--- src/rtl/sampling_index_gen.sv ---
// Sample index generator: idx = floor(SYS_TIME / FREQ_DIV) mod CYCLE, derived by
// two serial restoring divides after UPDATE, then caught up and tracked incrementally.
module sampling_index_gen #(
  parameter int TIME_W = 57,
  parameter int DIV_W  = 32,
  parameter int IDX_W  = 16,
  parameter int PEND_W = 9
) (
  input  logic              CLK,
  input  logic              RST,
  input  logic [TIME_W-1:0] SYS_TIME,
  input  logic              SKIP_ONE_ASSERT,
  input  logic              UPDATE,
  input  logic [DIV_W-1:0]  FREQ_DIV,
  input  logic [IDX_W-1:0]  CYCLE,
  output logic [IDX_W-1:0]  IDX,
  output logic              IDX_STEP,
  output logic              VALID,
  output logic              BUSY
);

  localparam int CNT_W = $clog2(TIME_W);

  typedef enum logic [2:0] {
    ST_IDLE,
    ST_DIV_T,
    ST_DIV_Q,
    ST_CATCHUP,
    ST_TRACK
  } state_e;

  state_e              state_q, state_d;
  logic [DIV_W-1:0]    div_q, div_d;
  logic [IDX_W-1:0]    cyc_q, cyc_d;
  logic [TIME_W-1:0]   quot_q, quot_d;
  logic [DIV_W-1:0]    r_q, r_d;
  logic [IDX_W-1:0]    crem_q, crem_d;
  logic [IDX_W-1:0]    idx_q, idx_d;
  logic                idx_step_q, idx_step_d;
  logic [PEND_W-1:0]   pend_q, pend_d;
  logic [CNT_W-1:0]    cnt_q, cnt_d;
  logic [TIME_W-1:0]   time_prev_q, time_prev_d;

  logic                params_ok;
  logic                advance;
  logic [1:0]          tick_inc;
  logic                extra;
  logic [1:0]          step;
  logic [DIV_W:0]      step_sum;
  logic                wrap;
  logic [DIV_W-1:0]    r_wrap;
  logic [DIV_W-1:0]    r_adv;
  logic [IDX_W-1:0]    idx_adv;
  logic [DIV_W:0]      t_sh;
  logic                t_ge;
  logic [DIV_W-1:0]    t_diff;
  logic [IDX_W:0]      q_sh;
  logic                q_ge;
  logic [IDX_W-1:0]    q_diff;
  logic [IDX_W-1:0]    crem_next;
  logic                last_bit;
  logic [PEND_W-1:0]   pend_sum;
  logic [PEND_W-1:0]   pend_dec;

  always_comb begin
    state_d     = state_q;
    div_d       = div_q;
    cyc_d       = cyc_q;
    quot_d      = quot_q;
    r_d         = r_q;
    crem_d      = crem_q;
    idx_d       = idx_q;
    idx_step_d  = 1'b0;
    pend_d      = pend_q;
    cnt_d       = cnt_q;
    time_prev_d = SYS_TIME;

    params_ok = (FREQ_DIV >= DIV_W'(4)) && (CYCLE != '0);
    advance   = (SYS_TIME != time_prev_q);
    tick_inc  = advance ? (SKIP_ONE_ASSERT ? 2'd2 : 2'd1) : 2'd0;
    extra     = (state_q == ST_CATCHUP) && (pend_q != '0);
    step      = tick_inc + {1'b0, extra};

    // Incremental step: R stays below FREQ_DIV, so at most one wrap per cycle.
    step_sum = {1'b0, r_q} + (DIV_W + 1)'(step);
    wrap     = step_sum >= {1'b0, div_q};
    r_wrap   = r_q + DIV_W'(step) - div_q;
    r_adv    = wrap ? r_wrap : step_sum[DIV_W-1:0];
    idx_adv  = idx_q;
    if (wrap) idx_adv = (idx_q == cyc_q - IDX_W'(1)) ? '0 : idx_q + IDX_W'(1);

    t_sh   = {r_q, quot_q[TIME_W-1]};
    t_ge   = t_sh >= {1'b0, div_q};
    t_diff = t_sh[DIV_W-1:0] - div_q;

    q_sh      = {crem_q, quot_q[TIME_W-1]};
    q_ge      = q_sh >= {1'b0, cyc_q};
    q_diff    = q_sh[IDX_W-1:0] - cyc_q;
    crem_next = q_ge ? q_diff : q_sh[IDX_W-1:0];

    last_bit = (cnt_q == CNT_W'(TIME_W - 1));
    pend_sum = pend_q + PEND_W'(tick_inc);
    pend_dec = pend_q - {{(PEND_W-1){1'b0}}, extra};

    case (state_q)
      ST_DIV_T: begin
        r_d    = t_ge ? t_diff : t_sh[DIV_W-1:0];
        quot_d = {quot_q[TIME_W-2:0], t_ge};
        cnt_d  = cnt_q + CNT_W'(1);
        pend_d = pend_sum;
        if (last_bit) begin
          cnt_d   = '0;
          crem_d  = '0;
          state_d = ST_DIV_Q;
        end
      end
      ST_DIV_Q: begin
        crem_d = crem_next;
        quot_d = {quot_q[TIME_W-2:0], 1'b0};
        cnt_d  = cnt_q + CNT_W'(1);
        pend_d = pend_sum;
        if (last_bit) begin
          cnt_d   = '0;
          idx_d   = crem_next;
          state_d = ST_CATCHUP;
        end
      end
      ST_CATCHUP: begin
        r_d    = r_adv;
        idx_d  = idx_adv;
        pend_d = pend_dec;
        if (pend_dec == '0) state_d = ST_TRACK;
      end
      ST_TRACK: begin
        r_d        = r_adv;
        idx_d      = idx_adv;
        idx_step_d = (idx_adv != idx_q);
      end
      default: ;
    endcase

    // UPDATE from any state aborts whatever is running.
    if (UPDATE) begin
      idx_step_d = 1'b0;
      if (params_ok) begin
        div_d   = FREQ_DIV;
        cyc_d   = CYCLE;
        quot_d  = SYS_TIME;
        r_d     = '0;
        crem_d  = '0;
        pend_d  = '0;
        cnt_d   = '0;
        state_d = ST_DIV_T;
      end else begin
        state_d = ST_IDLE;
      end
    end
  end

  always_ff @(posedge CLK) begin
    if (RST) begin
      state_q     <= ST_IDLE;
      div_q       <= '0;
      cyc_q       <= '0;
      quot_q      <= '0;
      r_q         <= '0;
      crem_q      <= '0;
      idx_q       <= '0;
      idx_step_q  <= 1'b0;
      pend_q      <= '0;
      cnt_q       <= '0;
      time_prev_q <= '0;
    end else begin
      state_q     <= state_d;
      div_q       <= div_d;
      cyc_q       <= cyc_d;
      quot_q      <= quot_d;
      r_q         <= r_d;
      crem_q      <= crem_d;
      idx_q       <= idx_d;
      idx_step_q  <= idx_step_d;
      pend_q      <= pend_d;
      cnt_q       <= cnt_d;
      time_prev_q <= time_prev_d;
    end
  end

  assign IDX      = idx_q;
  assign IDX_STEP = idx_step_q;
  assign VALID    = (state_q == ST_TRACK);
  assign BUSY     = (state_q == ST_DIV_T) || (state_q == ST_DIV_Q) || (state_q == ST_CATCHUP);

endmodule
--- config.mk ---
export PLATFORM = ihp-sg13g2
export DESIGN_NAME = sampling_index_gen
export DESIGN_NICKNAME = d
export VERILOG_FILES = /design/src/rtl/sampling_index_gen.sv
export SDC_FILE = /design/constraint.sdc
export NUM_CORES = 1
export LEC_CHECK = 0
export BUFFER_PORTS_ARGS = -buffer_cell sg13g2_buf_4
export CAP_MARGIN = 5
export CORE_ASPECT_RATIO = 2
export CORE_MARGIN = 24
export CORE_UTILIZATION = 55
export DETAILED_ROUTE_END_ITERATION = 16
export PLACE_DENSITY_LB_ADDON = 0.25
export SLEW_MARGIN = 20
export SYNTH_ARGS = -nofsm -noshare
export SYNTH_HDL_FRONTEND = slang
export SYNTH_SLANG_ARGS = --single-unit
export TNS_END_PERCENT = 5
--- constraint.sdc ---
create_clock -name CLK -period 4.6 [get_ports CLK]
set_input_delay 0.69 -clock CLK [delete_from_list [all_inputs] [get_ports CLK]]
set_output_delay 0.69 -clock CLK [all_outputs]
set_load 0.02 [all_outputs]
--- ihp-sg13g2_excerpts/config.mk ---
# Excerpt of ihp-sg13g2/config.mk
# The design's config.mk overrides what is set with ?=.
export DONT_USE_CELLS += \
sg13g2_lgcp_1 \
sg13g2_sighold \
sg13g2_slgcp_1 \
sg13g2_dfrbp_2
export IO_PLACER_V ?= Metal2
export IO_PLACER_H ?= Metal3
export MIN_ROUTING_LAYER    ?= Metal2
export MAX_ROUTING_LAYER    ?= Metal5
--- ihp-sg13g2_excerpts/tech.lef ---
# Excerpt of ihp-sg13g2/lef/sg13g2_tech.lef
LAYER Metal1
  TYPE ROUTING ;
  DIRECTION HORIZONTAL ;
  PITCH 0.42 ;
  WIDTH 0.16 ;
END Metal1
LAYER Metal2
  TYPE ROUTING ;
  DIRECTION VERTICAL ;
  PITCH 0.48 ;
  WIDTH 0.20 ;
END Metal2
LAYER Metal3
  TYPE ROUTING ;
  DIRECTION HORIZONTAL ;
  PITCH 0.42 ;
  WIDTH 0.20 ;
END Metal3
LAYER Metal4
  TYPE ROUTING ;
  DIRECTION VERTICAL ;
  PITCH 0.48 ;
  WIDTH 0.20 ;
END Metal4
LAYER Metal5
  TYPE ROUTING ;
  DIRECTION HORIZONTAL ;
  PITCH 0.42 ;
  WIDTH 0.20 ;
END Metal5
# Excerpt of ihp-sg13g2/lef/sg13g2_stdcell.lef
SITE CoreSite
  CLASS CORE ;
  SIZE 0.48 BY 3.78 ;
END CoreSite
--- ihp-sg13g2_excerpts/setRC.tcl ---
# Excerpt of ihp-sg13g2/setRC.tcl
# Resistance in kohm and capacitance in pF, per um of wire. Final timing uses extracted values instead.
set_layer_rc -layer Metal2 -resistance 2.53519E-03 -capacitance 1.69121E-04
set_layer_rc -layer Metal3 -resistance 1.54329E-03 -capacitance 1.82832E-04
set_layer_rc -layer Metal4 -resistance 6.31424E-04 -capacitance 1.66454E-04
set_layer_rc -layer Metal5 -resistance 6.84051E-04 -capacitance 8.57431E-05
set_wire_rc -signal -resistance 2.07259E-03 -capacitance 1.73072E-04
set_wire_rc -clock -resistance 2.48603E-03 -capacitance 1.44812E-04
--- ihp-sg13g2_excerpts/cells.lib ---
/* Parts of the Liberty data used for synthesis and timing (excerpt, values as in the source).
   Cells: for some kinds of gate, the type with the most total area after synthesis (run 1). It also
   covers part of the worst setup path after layout (run 1). Delay tables are given for some arcs of
   that path, cut to the rows and columns near its slews and loads. Everything else is left out. */
/* ihp-sg13g2/lib/sg13g2_stdcell_typ_1p20V_25C.lib */
library (sg13g2_stdcell_typ_1p20V_25C) {
  delay_model : table_lookup;
  capacitive_load_unit (1,pf);
  leakage_power_unit : "1pW";
  time_unit : "1ns";
  voltage_unit : "1V";
  input_threshold_pct_fall : 50;
  input_threshold_pct_rise : 50;
  nom_temperature : 25;
  nom_voltage : 1.2;
  output_threshold_pct_fall : 50;
  output_threshold_pct_rise : 50;
  slew_lower_threshold_pct_fall : 20;
  slew_lower_threshold_pct_rise : 20;
  slew_upper_threshold_pct_fall : 80;
  slew_upper_threshold_pct_rise : 80;
  operating_conditions (sg13g2_stdcell_typ_1p20V_25C) {
    process : 1;
    temperature : 25;
    voltage : 1.2;
  }
  lu_table_template (TIMING_DELAY_7x7ds1) {
    variable_1 : input_net_transition;
    variable_2 : total_output_net_capacitance;
  }
  cell (sg13g2_a21oi_1) {
    area : 9.072;
    cell_leakage_power : 114.477;
    pin (Y) {
      direction : "output";
      function : "!((A1*A2)+B1)";
      timing () {
        related_pin : "A1";
        timing_sense : negative_unate;
        timing_type : combinational;
        cell_rise (TIMING_DELAY_7x7ds1) {
          index_1 ("0.0186, 0.0966");
          index_2 ("0.001, 0.0234");
          values ( \
            "0.0469102, 0.178703", \
            "0.0726478, 0.211162" \
          );
        }
      }
    }
    pin (A1) {
      direction : "input";
      capacitance : 0.00301392;
      rise_capacitance : 0.00298592;
      fall_capacitance : 0.00304192;
    }
    pin (A2) {
      direction : "input";
      capacitance : 0.00304949;
      rise_capacitance : 0.00309582;
      fall_capacitance : 0.00300316;
    }
    pin (B1) {
      direction : "input";
      capacitance : 0.00287829;
      rise_capacitance : 0.0029488;
      fall_capacitance : 0.00280779;
    }
  }
  cell (sg13g2_and4_1) {
    area : 14.5152;
    pin (X) {
      direction : "output";
      function : "(A*B*C*D)";
      timing () {
        related_pin : "A";
        timing_sense : positive_unate;
        timing_type : combinational;
        cell_rise (TIMING_DELAY_7x7ds1) {
          index_1 ("0.0186, 0.0966, 0.174");
          index_2 ("0.001, 0.0234, 0.039");
          values ( \
            "0.113783, 0.19665, 0.242218", \
            "0.14386, 0.227413, 0.2729", \
            "0.168425, 0.252895, 0.298685" \
          );
        }
      }
    }
    pin (A) {
      direction : "input";
      capacitance : 0.00236977;
      rise_capacitance : 0.0023564;
      fall_capacitance : 0.00238314;
    }
    pin (B) {
      direction : "input";
      capacitance : 0.00249579;
      rise_capacitance : 0.00253026;
      fall_capacitance : 0.00246131;
    }
    pin (C) {
      direction : "input";
      capacitance : 0.00249119;
      rise_capacitance : 0.00253497;
      fall_capacitance : 0.00244741;
    }
    pin (D) {
      direction : "input";
      capacitance : 0.00249915;
      rise_capacitance : 0.00255237;
      fall_capacitance : 0.00244592;
    }
  }
  cell (sg13g2_buf_2) {
    area : 9.072;
    pin (X) {
      direction : "output";
      function : "A";
      timing () {
        related_pin : "A";
        timing_sense : positive_unate;
        timing_type : combinational;
        cell_fall (TIMING_DELAY_7x7ds1) {
          index_1 ("0.0186, 0.0966, 0.174, 0.3294");
          index_2 ("0.001, 0.0468, 0.078");
          values ( \
            "0.0610477, 0.122568, 0.157706", \
            "0.0973287, 0.160149, 0.195372", \
            "0.121182, 0.185907, 0.221283", \
            "0.154834, 0.224317, 0.259635" \
          );
        }
      }
    }
    pin (A) {
      direction : "input";
      capacitance : 0.00261926;
      rise_capacitance : 0.002663;
      fall_capacitance : 0.00257552;
    }
  }
  cell (sg13g2_dfrbpq_1) {
    area : 48.9888;
    cell_leakage_power : 510.516;
    pin (Q) {
      direction : "output";
      function : "IQ";
    }
    pin (CLK) {
      direction : "input";
      capacitance : 0.00276968;
      rise_capacitance : 0.00296935;
      fall_capacitance : 0.00253673;
    }
    pin (D) {
      direction : "input";
      capacitance : 0.00141962;
      rise_capacitance : 0.00140953;
      fall_capacitance : 0.00142972;
    }
    pin (RESET_B) {
      direction : "input";
      capacitance : 0.00508666;
      rise_capacitance : 0.00509659;
      fall_capacitance : 0.00507838;
    }
    ff (IQ,IQN) {
      clear : "RESET_B'";
      clocked_on : "CLK";
      next_state : "D";
    }
  }
  cell (sg13g2_nand2_1) {
    area : 7.2576;
    cell_leakage_power : 81.2456;
    pin (Y) {
      direction : "output";
      function : "!(A*B)";
    }
    pin (A) {
      direction : "input";
      capacitance : 0.00288593;
      rise_capacitance : 0.00292764;
      fall_capacitance : 0.00284422;
    }
    pin (B) {
      direction : "input";
      capacitance : 0.00297812;
      rise_capacitance : 0.00309603;
      fall_capacitance : 0.0028602;
    }
  }
  cell (sg13g2_nand4_1) {
    area : 10.8864;
    pin (Y) {
      direction : "output";
      function : "!(A*B*C*D)";
      timing () {
        related_pin : "D";
        timing_sense : negative_unate;
        timing_type : combinational;
        cell_fall (TIMING_DELAY_7x7ds1) {
          index_1 ("0.174, 0.3294");
          index_2 ("0.001, 0.0234");
          values ( \
            "0.1265, 0.313436", \
            "0.15249, 0.354015" \
          );
        }
      }
    }
    pin (A) {
      direction : "input";
      capacitance : 0.00287103;
      rise_capacitance : 0.00290247;
      fall_capacitance : 0.00283958;
    }
    pin (B) {
      direction : "input";
      capacitance : 0.00301034;
      rise_capacitance : 0.00310698;
      fall_capacitance : 0.00291369;
    }
    pin (C) {
      direction : "input";
      capacitance : 0.00302907;
      rise_capacitance : 0.00313842;
      fall_capacitance : 0.00291972;
    }
    pin (D) {
      direction : "input";
      capacitance : 0.00299934;
      rise_capacitance : 0.00312127;
      fall_capacitance : 0.00287742;
    }
  }
  cell (sg13g2_nor2_2) {
    area : 10.8864;
    pin (Y) {
      direction : "output";
      function : "!(A+B)";
      timing () {
        related_pin : "A";
        timing_sense : negative_unate;
        timing_type : combinational;
        cell_fall (TIMING_DELAY_7x7ds1) {
          index_1 ("0.0966, 0.174");
          index_2 ("0.001, 0.0234");
          values ( \
            "0.0488899, 0.091966", \
            "0.0630889, 0.119788" \
          );
        }
      }
    }
    pin (A) {
      direction : "input";
      capacitance : 0.00580332;
      rise_capacitance : 0.0057576;
      fall_capacitance : 0.00584904;
    }
    pin (B) {
      direction : "input";
      capacitance : 0.00560432;
      rise_capacitance : 0.00575112;
      fall_capacitance : 0.00545751;
    }
  }
  cell (sg13g2_o21ai_1) {
    area : 9.072;
    pin (Y) {
      direction : "output";
      function : "!((A1+A2)*B1)";
      timing () {
        related_pin : "A2";
        timing_sense : negative_unate;
        timing_type : combinational;
        cell_fall (TIMING_DELAY_7x7ds1) {
          index_1 ("0.0186, 0.0966");
          index_2 ("0.001, 0.0234, 0.039");
          values ( \
            "0.0393224, 0.133673, 0.19786", \
            "0.0625656, 0.168741, 0.233757" \
          );
        }
      }
    }
    pin (A1) {
      direction : "input";
      capacitance : 0.00337155;
      rise_capacitance : 0.00346418;
      fall_capacitance : 0.00327892;
    }
    pin (A2) {
      direction : "input";
      capacitance : 0.0033406;
      rise_capacitance : 0.00352754;
      fall_capacitance : 0.00315366;
    }
    pin (B1) {
      direction : "input";
      capacitance : 0.00320963;
      rise_capacitance : 0.00329962;
      fall_capacitance : 0.00311964;
    }
  }
  cell (sg13g2_xnor2_1) {
    area : 14.5152;
    cell_leakage_power : 194.767;
    pin (Y) {
      direction : "output";
      function : "!(A^B)";
      timing () {
        related_pin : "B";
        timing_sense : non_unate;
        timing_type : combinational;
        cell_rise (TIMING_DELAY_7x7ds1) {
          index_1 ("0.0186, 0.0966");
          index_2 ("0.001, 0.0234, 0.039");
          values ( \
            "0.04714, 0.18021, 0.270233", \
            "0.0754391, 0.216223, 0.306536" \
          );
        }
      }
    }
    pin (A) {
      direction : "input";
      capacitance : 0.00562179;
      rise_capacitance : 0.00565498;
      fall_capacitance : 0.0055886;
    }
    pin (B) {
      direction : "input";
      capacitance : 0.00508831;
      rise_capacitance : 0.00510961;
      fall_capacitance : 0.00506701;
    }
  }
}
# Cells and area after synthesis (run 1), for the excerpt's cell types
# synth_cell_usage
cell_type	n	area_um2
dfrbpq_1	245	12002.3
a21oi_1	354	3211.5
nand2_1	431	3128.0
xnor2_1	173	2511.1
o21ai_1	216	1959.6
nand4_1	41	446.3
buf_2	35	317.5
and4_1	9	130.6
nor2_2	4	43.5
other types (30)	1374	12751.3
total	2882	36501.8

# Cell delays on the worst setup path of the routed design (run 1)
# Loads are pin plus wire capacitance. Wire resistance can move a delay away from a plain table lookup.
# layout_path_start
kind	input to register
input_arrival_ns	0.6900
# layout_arcs
cell_type	pins	edges	wire_delay_in_ns	input_slew_ns	load_cap_pF	cell_delay_ns
buf_16	A->X	fall->fall	0.0003	0.0006	0.0137	0.0568
xor2_1	A->X	fall->fall	0.0003	0.0180	0.0165	0.1298
nor4_2	A->Y	fall->rise	0.0004	0.1138	0.0177	0.2406
nand4_1	D->Y	rise->fall	0.0004	0.2096	0.0084	0.1954
nor4_2	A->Y	fall->rise	0.0002	0.1436	0.0248	0.2904
buf_2	A->X	rise->rise	0.0012	0.2633	0.0282	0.1820
buf_1	A->X	rise->rise	0.0003	0.0729	0.0065	0.0889
nor3_2	C->Y	rise->fall	0.0001	0.0370	0.0084	0.0364
o21ai_1	A2->Y	fall->rise	0.0001	0.0450	0.0101	0.1335
nor2_2	A->Y	rise->fall	0.0001	0.1322	0.0137	0.0834
buf_2	A->X	fall->fall	0.0001	0.0527	0.0072	0.0853
xnor2_1	B->Y	fall->rise	0.0001	0.0252	0.0046	0.0713
(+15 left out)	--	--	--	--	--	--
o21ai_1	A1->Y	rise->fall	0.0003	0.2504	0.0125	0.1671
nor2_2	A->Y	fall->rise	0.0002	0.1146	0.0114	0.1012
and4_1	A->X	rise->rise	0.0002	0.0752	0.0082	0.1622
nand4_1	A->Y	rise->fall	0.0001	0.0581	0.0046	0.0993
buf_2	A->X	fall->fall	0.0001	0.0968	0.0092	0.1087
nor2_2	B->Y	fall->rise	0.0000	0.0293	0.0171	0.0841
and4_2	A->X	rise->rise	0.0005	0.0944	0.0190	0.2126
nand2_2	B->Y	rise->fall	0.0001	0.0728	0.0119	0.0759
buf_1	A->X	fall->fall	0.0000	0.0684	0.0102	0.0967
nor3_2	C->Y	fall->rise	0.0002	0.0414	0.0044	0.0686
o21ai_1	A2->Y	rise->fall	0.0000	0.0719	0.0048	0.0726
a21oi_1	A1->Y	fall->rise	0.0000	0.0638	0.0035	0.0772
# layout_capture
t_arrival_ns	5.4537
required_time_ns	4.7358
setup_slack_ns	-0.7178

==> results of run 1 <==
==> cell families (layout without fill, tap and decap cells) <==
kind of cell           Yosys count  count (layout)
AND/OR/NAND/NOR               1210            1210
AO/OA/AOI/OAI                  719             719
buffers and inverters          428             817
XOR/XNOR                       263             263
flip-flops                     245             245
multiplexers                    16              16
other                            1             245
==> state kept, by name (all words and copies together) (netlist names) <==
register     count
div_q           32
cyc_q           16
state_q          3
IDX             16
time_prev_q     57
IDX_STEP         1
r_q             32
quot_q          57
pend_q           9
cnt_q            6
crem_q          16
==> timing repair <==
action	in CTS	in global routing
resized for setup	57	46
setup endpoints to repair	49	65
gates cloned	0	0
endpoints found under the hold margin	0	0
setup buffers	56	16
pin swaps	67	59
==> tightest hold or removal path, stage by stage, from the launching register on <==
cell      delay [ns]
dfrbpq_1        0.18
nand2_1         0.04
a21oi_1         0.05
==> layer usage <==
layer | share of wire (%) | global-route usage [%] | wire length (µm)
Metal5 | 0.0063 | 0 | 6
Metal3 | 32 | 14.2 | 30600
Metal2 | 53 | 37.6 | 50800
Metal4 | 14 | 2.89 | 13700
==> metrics by stage <==
stage          instance area (µm²)  setup WS, ns
4_1_cts                      43900        -0.502
5_1_grt                      44100        -0.953
3_5_place_dp                 41300         -1.30
2_1_floorplan                38300        -0.111
6_report                     44100        -0.718
3_3_place_gp                 41300         -1.11
==> worst max-delay path by stage <==
stage            startpoint  endpoint  slack, ns  depth (start not counted)
6_report        SYS_TIME[5]   IDX[14]      -0.72                         39
3_5_place_dp   SYS_TIME[10]   r_q[30]      -1.30                         35
4_1_cts         SYS_TIME[5]   r_q[27]      -0.50                         35
5_1_grt        SYS_TIME[20]   IDX[15]      -0.95                         38
2_1_floorplan  SYS_TIME[55]   IDX[15]      -0.11                         39
3_3_place_gp   SYS_TIME[10]   IDX[15]      -1.11                         35
==> final cells by class <==
type	instances	area (µm²)	area share [%]
flip-flops and latches	245	12000	27.2
repair buffers	662	6270	14.2
tie cells	245	1780	4.03
clock buffers	42	1880	4.27
multi-input cells	2208	21600	48.9
inverters	113	621	1.41
==> where the power goes <==
part | switching, W | internal, W
sequential | 0.0000436 | 0.00298
combinational | 0.000431 | 0.000303
clock | 0.000678 | 0.00131
total | 0.00115 | 0.00459
==> cell usage after synthesis (19+ instances only) <==
| master | count |
|---|---|
| a21o_1 | 45 |
| a21oi_1 | 354 |
| a221oi_1 | 44 |
| a22oi_1 | 56 |
| and2_1 | 29 |
| buf_1 | 260 |
| buf_2 | 35 |
| dfrbpq_1 | 245 |
| inv_1 | 112 |
| nand2_1 | 431 |
| nand2b_1 | 34 |
| nand3_1 | 68 |
| nand4_1 | 41 |
| nor2_1 | 319 |
| nor2b_1 | 84 |
| nor3_1 | 67 |
| nor4_1 | 44 |
| o21ai_1 | 216 |
| or2_1 | 19 |
| xnor2_1 | 173 |
| xor2_1 | 90 |
==> impl_metrics.toml, run 1 <==
[status]
status = "finished with violations"
violations = "setup timing"

[hold_path]
hold_end = "crem_q[15]"
min_from = "crem_q[15]"
worstHoldPathType = "reg2reg"
holdPathStages = 2

[floorplan]
rows = 95
die_h_um = 412
dieArea_um2 = 94900
core-area_um2 = 65300
n_tap_cell = 0
ioPinCount = 128
fp.dieW_um = 230
initial_core_util_pct = 55.9

[global_route]
antenna_found_initial = 0
grtUsageTotal_pct = 13.1
grt_max_degree = 9
first_global_vias = 20200
grt_pass1_wl_um = 144000
overflow = 0

[logic_synthesis]
yosys.area_share.xor_xnor_pct = 10.5
ys_types = 39
synth.area.mux_share_pct = 0.795
synth_comb_area_leader = "simple AND/OR/NAND/NOR gates"
synth.avg_cell_area_um2 = 12.7
synth_seq_cells = 245
ys_seq_area_share_pct = 32.9
synthCells = 2882
yosysTopAreaCell = "dfrbpq_1"
syn_area_um2 = 36500
synth.area.top_cells = "dfrbpq_1 33%, a21oi_1 8.8%, nand2_1 8.6%, xnor2_1 6.9%, nor2_1 6.3%"
ys_warn_count = 1
synth_compound_area_share_pct = 19.3
synthSimpleGateAreaFrac_pct = 27.7
synth.top_cell.area_share_pct = 32.9
synthFlopType = "dfrbpq_1"

[timing]
setup_viol = 49
rsz0062_at_grt = "true"
tightest_slew_ns = 0.909
fin_crit_ns = 5.32
max_freq_mhz = 188
skew_ns = 0.0129
drv_slew = 0
finalCritPeriodShare_pct = 116
hold_viol = 0
slew_headroom_pct = 63.8
drv_fanout = 0
timing.hold.ws_ns = 0.300
layout_setup_ws_ns = -0.718
tns_ns = -21.89

[placed_design]
portBuffers = 127
dp_hpwl_um = 77400
placed_cells = 3413
routabilityCongestion = 0.600

[setup_path]
cp-end-kind = "flop"
worstPathRequired_ns = 4.74
r2r_setup_slack_ns = -0.41
r2r_cells = 38
worst_path_most_repeated_cell = "o21ai_1"
reg2reg_to = "IDX[14]"
cp.arrival_ns = 5.45
max_stage_delay_ns = 0.29
cp-start-kind = "input pin"
critical_path_class = "in2reg"
critPathBufInv = 9
r2r_start = "time_prev_q[5]"
crit_family = "simple AND/OR/NAND/NOR gates"
path_max_fanout = 8
crit_path_top_delay_cell = "nor4_2"

[clock_tree]
clockBufferDepth = 3
cts.sinks = 245
clockRootBuffer = "buf_16"
cts_tree = "done"
postCtsHoldBufs = 0
insertion_delay_ns = 0.27
htreeDepth = 3
cts-buffers-inserted = 40
clkTransAtPathRegs_ns = 0.03

[power_and_ir_drop]
ir_drop_v = 0.00369
power_density_nw_per_um2 = 130
leakagePower_nw = 1560
power_w = 0.00575

[final_layout]
layout.cells.most_common = "buf_1"
fillers = 3377
area_growth_pct = 20.9
drive_above_1_share_pct = 9.27
fin_util_pct = 67.6
final_cell_mix = "455 x buf_1, 427 x nand2_1, 339 x a21oi_1"
fin_nets = 3624
n_antenna_cell = 0
instances_no_fill = 3515

[route]
drt_first_pass_iters = 5
wl_um = 95100
antenna_left = 0
wire_per_inst_um = 27.1
drtIter0Drc = 2119
num_vias = 22700
drc = 0
avgViaCountPerCell = 6.45

[run]
drv_cap = 0
(Power assumes the default switching activity.)
==> run 2, diff against run 1 <==
==> constraint.sdc (replaced) <==
create_clock -name CLK -period 6.4 [get_ports CLK]
set_input_delay 0.96 -clock CLK [delete_from_list [all_inputs] [get_ports CLK]]
set_output_delay 0.96 -clock CLK [all_outputs]
set_load 0.02 [all_outputs]
==> run 2 against run 1 <==
Against the previous run:
- the flow now finishes without violations
- design area fell by 6.9%
- core utilization fell by 4.7 points
- count of clock-buffer cells in the layout did not move
- via count fell by 7.2%
- combinational power fell by 37%
- cell count fell by 8.8%
- sequential share of layout area rose by 2.0 points
- non-clock buffer count fell by 310
- clock skew rose by 0.0028 ns
- critical path type unchanged
- largest power group unchanged
==> impl_metrics.toml, run 2 (synthesized netlist as in run 1, its figures left out) <==
[final_layout]
n_antenna_cell = 0
drive_above_1_share_pct = 6.24
seq_area_um2 = 12000
fillers = 3553
multi_input_area_um2 = 21300
top_regs = "quot_q x57, time_prev_q x57"
layout.cells.most_common = "nand2_1"
final_cell_mix = "431 x nand2_1, 353 x a21oi_1, 319 x nor2_1"
fin_util_pct = 62.9
fin_nets = 3314
area_growth_pct = 12.5

[setup_path]
crit_path_top_delay_cell = "nor4_1"
cp-end-kind = "flop"
path_max_fanout = 8
max_stage_delay_ns = 0.38
critical_path_class = "in2reg"
cp-start-kind = "input pin"
worst_path_most_repeated_cell = "o21ai_1"
cp.arrival_ns = 6.27
worstPathRequired_ns = 6.54

[global_route]
overflow = 0
antenna_found_initial = 0
grtUsageTotal_pct = 12.2
first_global_vias = 18800
grt_pass1_wl_um = 134000
grt_max_degree = 9

[timing]
skew_ns = 0.0158
layout_setup_ws_ns = 0.277
max_freq_mhz = 163
slew_headroom_pct = 65.8
tns_ns = 0
fin_crit_ns = 6.12
hold_viol = 0
drv_slew = 0
tightest_slew_ns = 0.857
finalCritPeriodShare_pct = 95.7
setup_viol = 0
drv_fanout = 0
timing.hold.ws_ns = 0.300

[floorplan]
n_tap_cell = 0
core-area_um2 = 65300
initial_core_util_pct = 55.9
fp.dieW_um = 230
dieArea_um2 = 94900
die_h_um = 412
ioPinCount = 128
rows = 95

[route]
route.metal3.wl_um = 29100
avgViaCountPerCell = 6.56
drtIter0Drc = 1997
wl_metal4_um = 11100
num_vias = 21000
wl_um = 88700
drt_first_pass_iters = 5
wire_per_inst_um = 27.7
antenna_left = 0
drc = 0
wl_metal2_um = 48400

[power_and_ir_drop]
power_density_nw_per_um2 = 99.0
p_sw_w = 0.000806
p_int_w = 0.00326
leakagePower_nw = 1700
power_w = 0.00407
seqPwrFrac_pct = 53.4
sw_frac_of_total_pct = 19.8
pwr-share-clk_pct = 35.3
ir_drop_v = 0.0165
comb_power_share_pct = 11.3

[placed_design]
preCtsSetupSlack_ns = -0.0850
routabilityCongestion = 0.590
portBuffers = 127
dp_hpwl_um = 73300

[clock_tree]
cts_tree = "done"
cts_setup_buffers = 0
postCtsHoldBufs = 0
htreeDepth = 3
clockBufferDepth = 3
cts-buffers-inserted = 40
cts.sinks = 245
clockRootBuffer = "buf_16"
insertion_delay_ns = 0.27
clkTransAtPathRegs_ns = 0.03
cts_resized = 0

[hold_path]
worstHoldPathType = "reg2reg"

[run]
drv_cap = 0

[status]
status = "complete, no violations"
[run 2: changes by cell type in the layout (fill, tap and decap cells not counted), moves of 7 or more]
cell and change:
nor3_2 -7, a21oi_1 +14, a21oi_2 -14, buf_2 -52, nor3_1 +7, nor4_2 -10, buf_1 -233, nor4_1 +10
buf_8 -17
[run 2: path summary, 6_finish.rpt]
kind	end	start	depth (start not counted)	slack (ns)
worst max-delay path	r_q[29]	SYS_TIME[10]	33	0.28
worst min-delay path	crem_q[15]	crem_q[15]	2	0.30
worst max register to register	IDX[15]	state_q[2]	30	0.74
worst min register to register	crem_q[15]	crem_q[15]	2	0.30
[run 2: layout make-up]
type                    instances  share of cell area (%)
inverters                     113                    1.50
tie cells                     245                    4.33
flip-flops and latches        245                    29.2
clock buffers                  42                    4.58
multi-input cells            2208                    51.9
repair buffers                352                    8.51
[run 2: per-layer routing]
layer	vias up	track usage (%)	share of wire, %
Metal5	-	0	0.058
Metal4	7	1.92	12
Metal3	1330	13.6	33
Metal2	9459	35.5	55
Metal1	10200	-	-
[run 2: through the flow]
stage / instance area, µm² / instances
2_1_floorplan: 38300 / 3126
3_5_place_dp: 39200 / 3163
5_1_grt: 41100 / 3205
3_3_place_gp: 39200 / 3163
4_1_cts: 41100 / 3205
6_report: 41100 / 3205
[run 2: power groups by stage]
stage	registers, W	logic, W	clock network [W]
6_report	0.00217	0.000462	0.00144
5_1_grt	0.00217	0.000508	0.00149
4_1_cts	0.00217	0.000453	0.00144
3_5_place_dp	0.00219	0.000450	0
3_3_place_gp	0.00218	0.000441	0
2_1_floorplan	0.00216	0.000318	0
[run 2: worst max-delay path: cells and delay by family]
| family | cells | cell delay (ns) |
|---|---|---|
| compound gates | 17 | 2.44 |
| xor+xnor | 2 | 0.27 |
| buf+inv | 3 | 0.48 |
| mux | 3 | 0.60 |
| simple gates | 8 | 1.52 |
